--- src/rtl/brq_pkg.sv ---
// Shared definitions for the branch resolve queue: default widths and the
// per-branch entry captured at prediction time.
package brq_pkg;

  localparam int BRQ_XLEN   = 32;
  localparam int INSN_BYTES = 4;

  typedef struct packed {
    logic [BRQ_XLEN-1:0] pc;
    logic                hit;
    logic [BRQ_XLEN-1:0] tgt;
  } brq_entry_t;

endpackage

--- src/rtl/branch_resolve_q_if.sv ---
// Fetch-side prediction, execute-side resolution and ATB/redirect outputs
// of the branch resolve queue.
interface branch_resolve_q_if #(
  parameter int DEPTH = 8,
  parameter int XLEN  = 32
);
  logic                     pred_valid_i;
  logic [XLEN-1:0]          pred_pc_i;
  logic                     pred_hit_i;
  logic [XLEN-1:0]          pred_tgt_i;
  logic                     pred_ready_o;
  logic                     res_valid_i;
  logic                     res_taken_i;
  logic [XLEN-1:0]          res_tgt_i;
  logic                     res_ready_o;
  logic                     retire_valid_o;
  logic [XLEN-1:0]          retire_pc_o;
  logic [XLEN-1:0]          retire_tgt_pc_o;
  logic                     redirect_o;
  logic [XLEN-1:0]          redirect_pc_o;
  logic [$clog2(DEPTH):0]   count_o;
  logic [15:0]              mispredict_cnt_o;

  modport master (
    output pred_valid_i, pred_pc_i, pred_hit_i, pred_tgt_i,
    output res_valid_i, res_taken_i, res_tgt_i,
    input  pred_ready_o, res_ready_o,
    input  retire_valid_o, retire_pc_o, retire_tgt_pc_o,
    input  redirect_o, redirect_pc_o, count_o, mispredict_cnt_o
  );

  modport slave (
    input  pred_valid_i, pred_pc_i, pred_hit_i, pred_tgt_i,
    input  res_valid_i, res_taken_i, res_tgt_i,
    output pred_ready_o, res_ready_o,
    output retire_valid_o, retire_pc_o, retire_tgt_pc_o,
    output redirect_o, redirect_pc_o, count_o, mispredict_cnt_o
  );
endinterface

--- src/rtl/brq_fifo.sv ---
// Synchronous FIFO of branch entries; flush empties it in one edge and
// discards any push presented alongside.
module brq_fifo
  import brq_pkg::*;
#(
  parameter int DEPTH = 8
) (
  input  logic                   clk,
  input  logic                   reset,
  input  logic                   push,
  input  logic                   pop,
  input  logic                   flush,
  input  brq_entry_t             din,
  output brq_entry_t             dout,
  output logic [$clog2(DEPTH):0] count
);

  localparam int PTR_W = $clog2(DEPTH);
  localparam int CNT_W = PTR_W + 1;

  brq_entry_t       mem [DEPTH];
  logic [PTR_W-1:0] wr_ptr;
  logic [PTR_W-1:0] rd_ptr;
  logic             do_push;
  logic             do_pop;

  assign do_push = push && (count != CNT_W'(DEPTH)) && !flush;
  assign do_pop  = pop && (count != '0) && !flush;
  assign dout    = mem[rd_ptr];

  // DEPTH is a power of two, so pointers wrap by natural overflow.
  always_ff @(posedge clk) begin
    if (reset || flush) begin
      wr_ptr <= '0;
      rd_ptr <= '0;
      count  <= '0;
    end else begin
      if (do_push) wr_ptr <= wr_ptr + PTR_W'(1);
      if (do_pop)  rd_ptr <= rd_ptr + PTR_W'(1);
      case ({do_push, do_pop})
        2'b10:   count <= count + CNT_W'(1);
        2'b01:   count <= count - CNT_W'(1);
        default: count <= count;
      endcase
    end
  end

  always_ff @(posedge clk) begin
    if (do_push) mem[wr_ptr] <= din;
  end

endmodule

--- src/rtl/branch_resolve_q.sv ---
// In-order branch resolve queue: compares predictions against execute
// outcomes, issues ATB updates and fetch redirects, flushes on mispredict.
module branch_resolve_q
  import brq_pkg::*;
#(
  parameter int DEPTH = 8,
  parameter int XLEN  = BRQ_XLEN
) (
  input logic               clk,
  input logic               reset,
  branch_resolve_q_if.slave bus
);

  localparam int CNT_W = $clog2(DEPTH) + 1;

  // Entry layout comes from the package, so the datapath width must match it.
  if (XLEN != BRQ_XLEN) begin : g_xlen_chk
    $error("branch_resolve_q: XLEN must equal brq_pkg::BRQ_XLEN");
  end

  function automatic logic [15:0] sat_inc(input logic [15:0] v);
    return (v == 16'hFFFF) ? v : v + 16'd1;
  endfunction

  function automatic logic [XLEN-1:0] fall_through(input logic [XLEN-1:0] pc);
    return pc + XLEN'(INSN_BYTES);
  endfunction

  brq_entry_t       push_ent_p0;
  brq_entry_t       head_p0;
  logic [CNT_W-1:0] count_p0;
  logic             push_p0;
  logic             pop_p0;
  logic             tgt_miss_p0;
  logic             retire_p0;
  logic             mispred_p0;

  logic             retire_vld_p1;
  logic [XLEN-1:0]  retire_pc_p1;
  logic [XLEN-1:0]  retire_tgt_p1;
  logic             redirect_vld_p1;
  logic [XLEN-1:0]  redirect_pc_p1;
  logic [15:0]      mp_cnt_p1;

  // Stage p0: handshake, head-of-queue compare
  assign bus.pred_ready_o = (count_p0 != CNT_W'(DEPTH)) && !redirect_vld_p1;
  assign bus.res_ready_o  = (count_p0 != '0);
  assign push_p0          = bus.pred_valid_i && bus.pred_ready_o;
  assign pop_p0           = bus.res_valid_i && bus.res_ready_o;

  assign push_ent_p0.pc  = bus.pred_pc_i;
  assign push_ent_p0.hit = bus.pred_hit_i;
  assign push_ent_p0.tgt = bus.pred_tgt_i;

  assign tgt_miss_p0 = !head_p0.hit || (head_p0.tgt != bus.res_tgt_i);
  assign retire_p0   = pop_p0 && bus.res_taken_i && tgt_miss_p0;
  assign mispred_p0  = pop_p0 && (bus.res_taken_i ? tgt_miss_p0 : head_p0.hit);

  brq_fifo #(.DEPTH(DEPTH)) u_fifo (
    .clk   (clk),
    .reset (reset),
    .push  (push_p0),
    .pop   (pop_p0),
    .flush (mispred_p0),
    .din   (push_ent_p0),
    .dout  (head_p0),
    .count (count_p0)
  );

  // Stage p1: registered ATB update, redirect and statistics
  always_ff @(posedge clk) begin
    if (reset) begin
      retire_vld_p1   <= 1'b0;
      retire_pc_p1    <= '0;
      retire_tgt_p1   <= '0;
      redirect_vld_p1 <= 1'b0;
      redirect_pc_p1  <= '0;
      mp_cnt_p1       <= '0;
    end else begin
      retire_vld_p1   <= retire_p0;
      retire_pc_p1    <= retire_p0 ? head_p0.pc : '0;
      retire_tgt_p1   <= retire_p0 ? bus.res_tgt_i : '0;
      redirect_vld_p1 <= mispred_p0;
      if (!mispred_p0)
        redirect_pc_p1 <= '0;
      else if (bus.res_taken_i)
        redirect_pc_p1 <= bus.res_tgt_i;
      else
        redirect_pc_p1 <= fall_through(head_p0.pc);
      if (mispred_p0) mp_cnt_p1 <= sat_inc(mp_cnt_p1);
    end
  end

  assign bus.retire_valid_o   = retire_vld_p1;
  assign bus.retire_pc_o      = retire_pc_p1;
  assign bus.retire_tgt_pc_o  = retire_tgt_p1;
  assign bus.redirect_o       = redirect_vld_p1;
  assign bus.redirect_pc_o    = redirect_pc_p1;
  assign bus.count_o          = count_p0;
  assign bus.mispredict_cnt_o = mp_cnt_p1;

endmodule

--- src/flat_wrapper.sv ---
// flat-port wrapper written by rule: the top's interface ports become plain ports
module branch_resolve_q_flat import brq_pkg::*;
#(
  parameter int DEPTH = 8,
  parameter int XLEN  = BRQ_XLEN
)
  (clk, reset, bus_pred_valid_i, bus_pred_pc_i, bus_pred_hit_i, bus_pred_tgt_i, bus_res_valid_i, bus_res_taken_i, bus_res_tgt_i, bus_pred_ready_o, bus_res_ready_o, bus_retire_valid_o, bus_retire_pc_o, bus_retire_tgt_pc_o, bus_redirect_o, bus_redirect_pc_o, bus_count_o, bus_mispredict_cnt_o);
  branch_resolve_q_if #(.DEPTH(DEPTH), .XLEN(XLEN)) bus_i ();
  input logic clk;
  input logic reset;
  input wire logic [$bits(bus_i.pred_valid_i)-1:0] bus_pred_valid_i;
  input wire logic [$bits(bus_i.pred_pc_i)-1:0] bus_pred_pc_i;
  input wire logic [$bits(bus_i.pred_hit_i)-1:0] bus_pred_hit_i;
  input wire logic [$bits(bus_i.pred_tgt_i)-1:0] bus_pred_tgt_i;
  input wire logic [$bits(bus_i.res_valid_i)-1:0] bus_res_valid_i;
  input wire logic [$bits(bus_i.res_taken_i)-1:0] bus_res_taken_i;
  input wire logic [$bits(bus_i.res_tgt_i)-1:0] bus_res_tgt_i;
  output wire logic [$bits(bus_i.pred_ready_o)-1:0] bus_pred_ready_o;
  output wire logic [$bits(bus_i.res_ready_o)-1:0] bus_res_ready_o;
  output wire logic [$bits(bus_i.retire_valid_o)-1:0] bus_retire_valid_o;
  output wire logic [$bits(bus_i.retire_pc_o)-1:0] bus_retire_pc_o;
  output wire logic [$bits(bus_i.retire_tgt_pc_o)-1:0] bus_retire_tgt_pc_o;
  output wire logic [$bits(bus_i.redirect_o)-1:0] bus_redirect_o;
  output wire logic [$bits(bus_i.redirect_pc_o)-1:0] bus_redirect_pc_o;
  output wire logic [$bits(bus_i.count_o)-1:0] bus_count_o;
  output wire logic [$bits(bus_i.mispredict_cnt_o)-1:0] bus_mispredict_cnt_o;
  assign bus_i.pred_valid_i = bus_pred_valid_i;
  assign bus_i.pred_pc_i = bus_pred_pc_i;
  assign bus_i.pred_hit_i = bus_pred_hit_i;
  assign bus_i.pred_tgt_i = bus_pred_tgt_i;
  assign bus_i.res_valid_i = bus_res_valid_i;
  assign bus_i.res_taken_i = bus_res_taken_i;
  assign bus_i.res_tgt_i = bus_res_tgt_i;
  assign bus_pred_ready_o = bus_i.pred_ready_o;
  assign bus_res_ready_o = bus_i.res_ready_o;
  assign bus_retire_valid_o = bus_i.retire_valid_o;
  assign bus_retire_pc_o = bus_i.retire_pc_o;
  assign bus_retire_tgt_pc_o = bus_i.retire_tgt_pc_o;
  assign bus_redirect_o = bus_i.redirect_o;
  assign bus_redirect_pc_o = bus_i.redirect_pc_o;
  assign bus_count_o = bus_i.count_o;
  assign bus_mispredict_cnt_o = bus_i.mispredict_cnt_o;
  branch_resolve_q #(.DEPTH(DEPTH), .XLEN(XLEN)) u_core (.clk(clk), .reset(reset), .bus(bus_i));
endmodule
--- config.mk ---
export PLATFORM = asap7
export DESIGN_NAME = branch_resolve_q_flat
export DESIGN_NICKNAME = d
export VERILOG_FILES = /design/src/rtl/brq_pkg.sv /design/src/rtl/branch_resolve_q_if.sv /design/src/rtl/brq_fifo.sv /design/src/rtl/branch_resolve_q.sv /design/src/flat_wrapper.sv
export SDC_FILE = /design/constraint.sdc
export NUM_CORES = 1
export LEC_CHECK = 0
export ABC_AREA = 1
export BUFFER_PORTS_ARGS = -buffer_cell BUFx2_ASAP7_75t_R
export CORE_UTILIZATION = 66
export CORNER = TC
export DETAILED_ROUTE_END_ITERATION = 12
export GPL_TIMING_DRIVEN = 1
export PLACE_DENSITY = 0.87
export SETUP_SLACK_MARGIN = 2.0
export SYNTH_ARGS = -nofsm -noshare
export SYNTH_HDL_FRONTEND = slang
export SYNTH_SLANG_ARGS = --single-unit
--- constraint.sdc ---
# times in ps, capacitances in fF
create_clock -name clk -period 830 [get_ports clk]
set_input_delay 41.5 -clock clk [delete_from_list [all_inputs] [get_ports clk]]
set_output_delay 41.5 -clock clk [all_outputs]
set_load 1 [all_outputs]
* Yosys cells after proc, flatten, opt, wreduce, memory -nomap -nowiden *
Memories as Yosys holds them, arrays and structs flattened. A register that Yosys moved wholly into a read port is not among the register bits.
Index checks and enable logic that the tools add are counted.

word-level totals
  bits in registers = 124
  bits of input ports = 102
  memory bits (writable) = 520
  logic and storage cells = 51
  output and inout bits = 120
  memories = 1

memory list
  name               depth  bits a word  read ports  clocked after Yosys merged registers in  write ports  RTL line        source
  u_core.u_fifo.mem  8      65           1           1                                        1            brq_fifo.sv:21  brq_entry_t mem [DEPTH];

cells by class
  reductions and logical operators = 20
  add/sub/neg operators = 6
  multiplexer cells = 7
  eq/ne operators = 5
  bitwise gates (word level) = 3

operators by type and width
  operator                                          number
  adder 32 x 3 -> 32 bit, second input constant     1
  two-way mux 32 bit                                1
  inequality test 32 bit                            1
  adder 16 x 1 -> 16 bit, second input constant     1
  == test 16 bit, second input constant             1
  logical AND 1 bit                                 10
  one-hot mux 4 bit (2 select lines)                1
  adder 3 x 1 -> 3 bit, second input constant       2
  two-way mux 3 bit                                 2
  adder 4 x 1 -> 4 bit, second input constant       1
  inequality test 4 bit, second input constant      1
  nonzero test 4 bit                                1
  OR reduction 2 bit                                2
  subtractor 4 x 1 -> 4 bit, second input constant  1
  zero test 1 bit                                   3
  two-way mux 1 bit                                 3
  inverter 1 bit                                    3
  == test 2 x 1 -> 1 bit, second input constant     1
  == test 2 bit, second input constant              1
  logical OR 1 bit                                  2
  AND reduction 2 bit                               1
  nonzero test 2 bit                                1

* Depth between registers and ports, before layout *
Gate-level depths: netlist of the first run.

  depth after elaboration = 8
  gate-level depth with buffers = 23
  mapped depth without buffers = 19

* By module *
From an unflattened synthesis of the first run, not the netlist that was laid out.

second synthesis, totals
  cells, all modules = 3287
  area total of the unflattened synthesis = 432.166 µm²

modules (own cells, without submodules)
  module            area an instance (µm²)  cells an instance  instances
  brq_fifo          343.578                 2573               1
  branch_resolve_q  88.588                  714                1

* Worst setup path before layout of the first run *
OpenSTA, ideal clock, no wires.

  kind = register to register
  start = register with a tool-made name
  end = register u_core.u_fifo.count[2]
  setup slack = 286.2 ps
  arrival = 535.5 ps
  period minus slack after synthesis = 543.8 ps
  required time = 821.8 ps
  buffers on the path = 5
  stages on the path, launching flop included = 22
  path through = DFFHQNx1 BUFx6f BUFx4f BUFx3 BUFx3 BUFx2 OAI21x1 AOI21x1 OAI21x1 NAND2x1 NOR2x1 NAND2x1 NOR2x1 NAND3x1 OAI21x1 NAND3x1 NOR2x1 FAx1 XNOR2x2 OR4x1 OAI21x1 AOI21x1

RTL lines
  element               RTL line        source
  end signal, assigned  brq_fifo.sv:41  2'b10: count <= count + CNT_W'(1);
  end signal, assigned  brq_fifo.sv:42  2'b01: count <= count - CNT_W'(1);
  end signal, assigned  brq_fifo.sv:43  default: count <= count;
  end, declared         brq_fifo.sv:15  output logic [$clog2(DEPTH):0] count

==> flow_metrics.tcl, run 1 <==
set metrics [dict create \
    skew_ps 12.92 \
    area_growth_pct 7.783 \
    m3_length_um 5891 \
    yosysTopAreaCell "DFFHQNx1" \
    p_int_uw 2378 \
    netlist_instances 4077 \
    clock_sinks 647 \
    htreeDepth 2 \
    syn_avg_cell_area_um2 0.1222 \
    rows 101 \
    ys_top_cells_by_area "DFFHQNx1 (38%), OAI21x1 (9.5%), NOR2x1 (8.7%)" \
    setup_violations 2 \
    num_antenna_cells 0 \
    portBuffers 221 \
    ios 222 \
    drt-initial-drc-count 706 \
    grt_pass1_wl_um 18160 \
    grt-ovfl-total 0 \
    min_path_type "input pin to flop" \
    drive_gt1_share_pct 23.97 \
    finalNonFillerCells 4575 \
    grt_max_degree 270 \
    cts_max_path_buffers 3 \
    yosysWarnings 1 \
    slew_headroom_pct 8.939 \
    dr.pass1.iters 6 \
    synth_seq_cells 647 \
    dp_hpwl_um 7451 \
    final.setup.tns_ps -0.5980 \
    status "finished, violations left" \
    routedWlPerCell_um 2.657 \
    p_clk_share_pct 20.7 \
    core-area_um2 748.1 \
    yosysUniqueCellTypes 37 \
    crit_type "flop to flop" \
    cp-start-kind "flop" \
    gp_congestion 0.5850 \
    min_period_ps 830.3 \
    required_ps 917 \
    ff2ff_setup_slack_ps -0.3 \
    nNetsFinal 4398 \
    finalCritPeriodShare_pct 100.0 \
    power_uw 3605 \
    ant_nets 0 \
    hold_path.startpoint "bus_pred_tgt_i[30]" \
    grt_pass1_vias 32870 \
    fmaxAchievable_mhz 1204 \
    die_h_um 29.48 \
    grt.total_usage_pct 16.51 \
    die_x_um 29.48 \
    power_frac_comb_pct 35.4 \
    tightest_slew_ps 291.4 \
    fin_ws_ps -0.3358 \
    dp.cells 4300 \
    wl_m2_um 3854 \
    initial_core_util_pct 66.61 \
    vias 36530 \
    cts_buffers 36 \
    routed.top_layer "M6" \
    switching_share_pct 34.03 \
    ys.flop_type "DFFHQNx1" \
    powerDensity_nw_per_um2 6713 \
    cts_root_buffer "BUFx8" \
    violations "setup timing" \
    seq_power_share_pct 43.9 \
    ys_top_cells_by_count "DFFHQNx1 (647), NOR2x1 (498), NAND2x1 (452), AO21x1 (446), OAI21x1 (406)" \
    p_leak_uw 0.4951 \
    clkTransAtPathRegs_ps 22 \
    ir_drop_mv 3.981 \
    hold_ws_ps 4.638 \
    wirelength_um 12160 \
    ys_seq_area_share_pct 37.86 \
    whs_path_depth 5 \
    drv_slew 0 \
    vias_per_cell 7.985 \
    drc 0 \
    utilization_pct 71.79 \
    end_kind "flop" \
    critPathArrivalTime_ps 917 \
    whs_endpoint "u_core.u_fifo.mem[3][30]" \
    clk_latency_ps 99 \
    yosysMostFrequentCell "DFFHQNx1" \
    wl_m4_um 2067 \
    dieArea_um2 868.8 \
    path_max_fanout 171 \
    p_switching_uw 1227 \
    reg2reg_depth 20 \
    cts_tree "done" \
    syn_area_um2 498.3 \
    reg2reg_to "u_core.u_fifo.mem[7][41]" \
    hold_violations 0 \
    async_reset_ff_share_pct 0 \
    cts_resized 0 \
    drv_cap 0 \
    synth_top_area_share_pct 37.86 \
    rsz0062_at_grt "false" \
    syn_nets 4180 \
]
==> cells in the final DEF, fill, tap and decap left out, drive strengths merged <==
master and count:
INV 370, AO32 8, AOI21 147, XNOR2 4
OR4 2, BUF 541, XOR2 36, OAI21 406
NOR3 9, AO21 446, NAND2 454, OR3 68
AND4 4, NAND3 19, OAI22 1, AND3 221
AOI22 3, OR2 10, FA 1, AND2 160
DFFHQN 647, OA21 242, AOI211 3, CKINVDC 4
OA211 17, NOR2 499
==> logic make-up after synthesis <==
family                   count (synthesis)  synth area share, %
AND/OR/NAND/NOR                       1446                25.86
flip-flops                             647                37.86
XOR/XNOR                                40                1.290
buffers and inverters                  670                8.406
adder cells (fa/ha/maj)                  1              0.04096
AO/OA/AOI/OAI                         1273                26.54
==> state kept, by name (all words and copies together) (netlist names), named ones only <==
register and count:
u_core.bus.mispredict_cnt_o 16, u_core.u_fifo.mem 520, u_core.bus.retire_pc_o 32, u_core.bus.redirect_pc_o 32
u_core.bus.redirect_o 1, u_core.u_fifo.wr_ptr 3, u_core.u_fifo.rd_ptr 3, u_core.u_fifo.count 4
u_core.bus.retire_valid_o 1, u_core.bus.retire_tgt_pc_o 32
==> per-layer routing <==
metal / up-vias / global-route usage [%]
M2: 19480 / 38.86
M4: 283 / 4.734
M7: - / 0
M6: 0 / 0
M5: 3 / 2.976
M1: 13660 / -
M3: 3106 / 33.96
==> layout make-up <==
cell class,instances,area [µm²]
clock inverter,14,2.362
clock buffer,51,15.02
multi-input combinational,2760,267.7
fill,3716,211.0
sequential,647,188.8
inverter,360,16.04
tap,253,7.377
timing repair buffer,490,39.79
==> worst max path at each step <==
stage / endpoint / depth (start not counted)
after floorplan: u_core.u_fifo.count[2] / 21
after global placement: u_core.u_fifo.mem[3][41] / 17
after detailed placement: u_core.u_fifo.mem[1][42] / 18
after CTS: u_core.u_fifo.mem[1][42] / 18
after global routing: u_core.u_fifo.mem[7][41] / 20
final: u_core.u_fifo.mem[7][41] / 20
==> power by group through the flow <==
stage | Clock [µW] | Combinational, µW | Sequential [µW]
final | 747 | 1270 | 1580
after detailed placement | 0 | 1230 | 1620
after floorplan | 0 | 1110 | 1590
after global placement | 0 | 1210 | 1610
after CTS | 741 | 1260 | 1580
after global routing | 766 | 1330 | 1600
==> timing repair <==
action                     4_1_cts  5_1_grt
hold buffers                   202        4
hold endpoints to repair       380        4
setup buffers                    0        2
setup endpoints to repair        0       11
==> stage by stage <==
step / setup slack (ps) / area, µm²
6_report: -0.3358 / 537.1
5_1_grt: 17.31 / 537.1
4_1_cts: 135.8 / 535.7
3_5_place_dp: 145.1 / 503.6
3_3_place_gp: 166.6 / 503.6
2_1_floorplan: 286.2 / 498.3
==> worst max-delay path: stages, from the launching register on <==
cell,delay (ps)
DFFHQNx3,90
BUFx24,40
BUFx24,32
BUFx24,50
AOI21x1,44
OAI21x1,23
INVx1,19
NOR2x1,19
OAI21x1,17
NAND2x1,12
NAND2x1,14
NOR2x1,20
NAND3x1,23
NOR2x1,16
AOI21x1,33
OAI21x1,34
AND2x4,31
NAND2x2,44
BUFx6f,45
OA21x2,50
NOR2x1,10
Note: power is estimated with default switching activity, not from simulation.
==> inputs of run 2 (changes only) <==
--- a/config.mk
+++ b/config.mk
@@ -9,6 +9,7 @@
 export BUFFER_PORTS_ARGS = -buffer_cell BUFx2_ASAP7_75t_R
 export CORE_UTILIZATION = 66
 export CORNER = TC
+export CTS_BUF_LIST = BUFx16f_ASAP7_75t_R
 export DETAILED_ROUTE_END_ITERATION = 12
 export GPL_TIMING_DRIVEN = 1
 export PLACE_DENSITY = 0.87
==> run 2 against run 1 <==
Fmax is essentially flat. Total power shrank 1.3%. Sequential power is essentially flat. Clock power shrank 4.4%. Combinational power is essentially flat. Via count shrank 2.0%. Worst setup slack lost 0.23 ps. The run still ends with setup timing unresolved. Non-clock buffer count shrank 104. Design area shrank 1.6%. Sequential share of layout area grew 0.58 points. Global-route usage shrank 0.55 points. Flip-flop and latch count is the same.
==> flow_metrics.tcl, run 2 (synthesized netlist as in run 1, its figures left out) <==
set metrics [dict create \
    hold_ws_ps 3.557 \
    wl_m4_um 1954 \
    dr.pass1.iters 4 \
    drv_slew 0 \
    slew_headroom_pct 15.62 \
    hold_violations 0 \
    p_leak_uw 0.4860 \
    setup_violations 2 \
    grt_pass1_wl_um 17600 \
    ir_drop_mv 4.418 \
    largest_reg_flops 520 \
    grt_pass1_vias 32340 \
    critPathArrivalTime_ps 903 \
    regMostFlops "u_core.u_fifo.mem" \
    path_max_fanout 142 \
    vias 35790 \
    violations "setup timing" \
    power_uw 3558 \
    crit_type "flop to flop" \
    p_switching_uw 1223 \
    switching_share_pct 34.38 \
    routedWlPerCell_um 2.621 \
    ant_nets 0 \
    grt-ovfl-total 0 \
    clk_latency_ps 83 \
    num_antenna_cells 0 \
    power_frac_comb_pct 35.4 \
    rows 101 \
    drt-initial-drc-count 783 \
    m3_length_um 5684 \
    p_int_uw 2334 \
    cts_max_path_buffers 3 \
    rsz0062_at_grt "false" \
    drc 0 \
    nNetsFinal 4294 \
    fin_ws_ps -0.5705 \
    cts_tree "done" \
    utilization_pct 70.64 \
    final.setup.tns_ps -0.7213 \
    cts_buffers 36 \
    clock_sinks 647 \
    final_common_cell "DFFHQNx1" \
    required_ps 902 \
    initial_core_util_pct 66.61 \
    cts_resized 0 \
    drv_cap 0 \
    die_x_um 29.48 \
    cp-start-kind "flop" \
    min_period_ps 830.6 \
    ios 222 \
    grt_max_degree 270 \
    gp_congestion 0.5850 \
    status "finished, violations left" \
    cts_root_buffer "BUFx16f" \
    die_h_um 29.48 \
    drive_gt1_share_pct 22.05 \
    grt.total_usage_pct 15.96 \
    tightest_slew_ps 270.0 \
    wl_m2_um 3807 \
    finalCritPeriodShare_pct 100.1 \
    p_clk_share_pct 20.1 \
    clkTransAtPathRegs_ps 22 \
    ff2ff_setup_slack_ps -0.6 \
    htreeDepth 2 \
    portBuffers 221 \
    core-area_um2 748.1 \
    cts_setup_buffers 0 \
    powerDensity_nw_per_um2 6734 \
    seq_power_share_pct 44.5 \
    wirelength_um 11720 \
    vias_per_cell 8.004 \
    min_path_type "input pin to flop" \
    dieArea_um2 868.8 \
    area_growth_pct 6.045 \
    dp_hpwl_um 7451 \
    end_kind "flop" \
    skew_ps 10.74 \
    fmaxAchievable_mhz 1204 \
    final_cell_mix "DFFHQNx1 (644), NOR2x1 (498), NAND2x1 (452)" \
]
run 2: worst paths after layout:
check	start	endpoint	cells past startpoint
worst max-delay path	flop	u_core.u_fifo.mem[1][36]	20
worst min-delay path	bus_pred_pc_i[22]	u_core.u_fifo.mem[2][55]	3
worst max register to register	flop	u_core.u_fifo.mem[1][36]	20
worst min register to register	u_core.u_fifo.mem[6][25]	u_core.u_fifo.mem[6][25]	1
run 2: metrics by stage:
stage / std cells / setup slack, ps / area, µm²
after floorplan: 4077 / 286.2 / 498.3
after global placement: 4300 / 166.6 / 503.6
after detailed placement: 4300 / 145.1 / 503.6
after CTS: 4469 / 138.7 / 527.5
after global routing: 4471 / 19.19 / 528.4
final: 4471 / -0.5705 / 528.4
run 2: cell type report:
type / instances / area [µm²]
well taps: 253 / 7.377
inverters: 360 / 16.04
clock buffers: 42 / 13.47
flip-flops and latches: 647 / 188.8
multi-input cells: 2760 / 267.7
repair buffers: 386 / 32.18
clock inverters: 23 / 2.858
fillers: 3784 / 219.7
run 2: worst max-delay path, stage by stage, from the launching register on:
cell      delay [ps]
DFFHQNx3          90
BUFx24            40
BUFx24            41
BUFx24            60
AOI21x1           34
NAND2x1           20
INVx1             15
NOR2x1            19
OAI21x1           18
NAND2x1           12
NAND2x1           16
NOR2x1            20
NAND3x1           22
NOR2x1            16
AOI21x1           32
OAI21x1           49
AND2x4            38
NAND2x2           45
BUFx6f            50
OA21x2            47
NOR2x1            10
run 2: routing by layer:
layer  track usage [%]  up-vias  part of all wire, %
M5               2.463        4                  2.3
M6                   0        0               0.0085
M3               32.89     2885                   49
M1                   -    13450                    -
M7                   0        -                    0
M4               4.574      270                   17
M2               37.88    19170                   32
run 2: timing repair:
action                                  4_1_cts  5_1_grt
endpoints found under the setup margin        0        0
endpoints found under the hold margin       296        0
hold buffers                                104        0
run 2: power by group through the flow:
stage / Sequential, µW / Clock [µW] / Combinational (µW)
3_3_place_gp: 1610 / 0 / 1210
3_5_place_dp: 1620 / 0 / 1230
5_1_grt: 1600 / 733 / 1310
2_1_floorplan: 1590 / 0 / 1110
4_1_cts: 1580 / 709 / 1250
6_report: 1580 / 714 / 1260
==> inputs of run 3 (changes only) <==
--- a/config.mk
+++ b/config.mk
@@ -7,6 +7,7 @@
 export LEC_CHECK = 0
 export ABC_AREA = 1
 export BUFFER_PORTS_ARGS = -buffer_cell BUFx2_ASAP7_75t_R
+export CORE_ASPECT_RATIO = 2
 export CORE_UTILIZATION = 66
 export CORNER = TC
 export CTS_BUF_LIST = BUFx16f_ASAP7_75t_R
==> run 3 against run 2 <==
The run now ends clean. Design area rose by 0.94%. Fmax grew 7.3%. Global-route usage rose by 0.63 points. Critical path type unchanged. Largest power group unchanged.
==> flow_metrics.tcl, run 3 (synthesized netlist as in run 1, its figures left out) <==
set metrics [dict create \
    num_antenna_cells 0 \
    p_leak_uw 0.4873 \
    vias 36270 \
    utilization_pct 71.26 \
    crit_slowest_cell "DFFHQNx3" \
    wl_m2_um 3545 \
    seq_power_share_pct 44.9 \
    clk_latency_ps 91 \
    dp_hpwl_um 8073 \
    die_h_um 40.86 \
    nNetsFinal 4383 \
    area_growth_pct 7.046 \
    skew_ps 13.14 \
    required_ps 898 \
    die_x_um 21.43 \
    grt-ovfl-total 0 \
    power_uw 3519 \
    drc 0 \
    fmaxAchievable_mhz 1291 \
    tightest_slew_ps 296.4 \
    dr.pass1.iters 4 \
    end_kind "flop" \
    cpMostUsedCell "NOR2x1" \
    hold_violations 0 \
    cpPeakStageDelay_ps 106 \
    path_max_fanout 68 \
    final_cell_mix "DFFHQNx1 (644), NOR2x1 (498), NAND2x1 (452)" \
    htreeDepth 1 \
    hold_ws_ps 3.973 \
    ff2ff_setup_slack_ps 56 \
    min_period_ps 774.4 \
    cts_tree "done" \
    wirelength_um 12350 \
    initial_core_util_pct 66.57 \
    setup_violations 0 \
    p_switching_uw 1227 \
    m3_length_um 6810 \
    critPathArrivalTime_ps 843 \
    ant_nets 0 \
    regArea_um2 188.8 \
    reg2reg_depth 18 \
    regMostFlops "u_core.u_fifo.mem" \
    switching_share_pct 34.88 \
    reg2reg_to "u_core.u_fifo.mem[7][45]" \
    gp_congestion 0.5877 \
    dieArea_um2 875.5 \
    grt.total_usage_pct 16.59 \
    stdcell_area_um2 533.4 \
    power_frac_comb_pct 36.4 \
    ir_drop_mv 3.037 \
    portBuffers 221 \
    drv_cap 0 \
    rows 143 \
    final_common_cell "DFFHQNx1" \
    wl_m4_um 1538 \
    ios 222 \
    path_depth 18 \
    finalCritPeriodShare_pct 93.30 \
    clkTransAtPathRegs_ps 22 \
    slew_headroom_pct 7.382 \
    largest_reg_flops 520 \
    routedWlPerCell_um 2.690 \
    cts_root_buffer "BUFx16f" \
    cts_max_path_buffers 3 \
    crit_type "flop to flop" \
    final.setup.tns_ps 0 \
    p_int_uw 2291 \
    clock_sinks 647 \
    crit_chain "BUFx10 > AOI21x1 > OAI21x1 > INVx1 > NOR2x1 > OAI21x1 > NAND2x1 > NAND2x1 > NOR2x1 > NAND3x1 > NOR2x1 > AOI21x1 > OAI21x1 > NAND2x2 > NOR2x2 > BUFx10 > AND3x1 > NOR2x1" \
    ctsHoldBuffers 185 \
    cts_resized 0 \
    min_path_type "input pin to flop" \
    drt-initial-drc-count 546 \
    endpoint "u_core.u_fifo.mem[7][45]" \
    multi_input_area_um2 267.7 \
    vias_per_cell 7.903 \
    cts_buffers 30 \
    core-area_um2 748.5 \
    grt_pass1_vias 33290 \
    status "finished, final reports clean" \
    fillCellCount 3908 \
    cts_setup_buffers 0 \
    cp_top_family "simple AND/OR/NAND/NOR gates" \
    drv_slew 0 \
    critPathBufInv 3 \
    cp-start-kind "flop" \
    drive_gt1_share_pct 23.65 \
    p_clk_share_pct 18.7 \
    grt_max_degree 94 \
    powerDensity_nw_per_um2 6597 \
    grt_pass1_wl_um 18270 \
    rsz0062_at_grt "false" \
    placed_cell_area_um2 505.3 \
]
-- run 3: changes by cell type in the layout (fill, tap and decap cells not counted), sizes merged --
cell | previous run | this run
INV | 379 | 376
BUF | 428 | 518
CKINVDC | 4 | 3
-- run 3: stage by stage --
stage | cells | worst slack (ps)
after detailed placement | 4345 | 136.7
after floorplan | 4077 | 286.2
after global placement | 4345 | 146.4
after global routing | 4590 | 62.23
after CTS | 4586 | 139.2
final | 4590 | 55.58
-- run 3: worst min-delay path: stages --
cell and delay (ps):
BUFx2 15, BUFx2 24, AO21x1 24
-- run 3: final cells by class --
class                   count  share of cell area [%]
well taps                 286                   1.564
repair buffers            481                   7.173
inverters                 360                   3.007
flip-flops and latches    647                   35.39
multi-input cells        2760                   50.19
clock buffers              37                   2.225
clock inverters            19                  0.4510
-- run 3: how the worst min path moves through the flow --
stage / start / end / cells past startpoint
after floorplan: bus_res_tgt_i[0] / u_core.bus.retire_tgt_pc_o[0] / 1
after global placement: u_core.u_fifo.mem[6][5] / u_core.u_fifo.mem[6][5] / 1
after detailed placement: u_core.u_fifo.mem[6][31] / u_core.u_fifo.mem[6][31] / 1
after CTS: bus_pred_tgt_i[7] / u_core.u_fifo.mem[2][7] / 3
after global routing: bus_pred_tgt_i[31] / u_core.u_fifo.mem[0][31] / 4
final: bus_pred_tgt_i[30] / u_core.u_fifo.mem[2][30] / 3
-- run 3: metal layers --
layer | vias up | part of all wire, % | GRT usage (%)
M1 | 13630 | - | -
M2 | 19600 | 29 | 33.27
M3 | 2764 | 55 | 39.42
M4 | 280 | 12 | 2.772
M5 | 2 | 3.7 | 4.025
M6 | 2 | 0 | 0
M7 | - | 0.0081 | 0
-- run 3: power groups by stage --
stage	Sequential, µW	Clock (µW)	Combinational (µW)
after global placement	1610	0	1230
after floorplan	1590	0	1110
after global routing	1590	676	1330
after detailed placement	1620	0	1250
after CTS	1580	653	1270
final	1580	659	1280
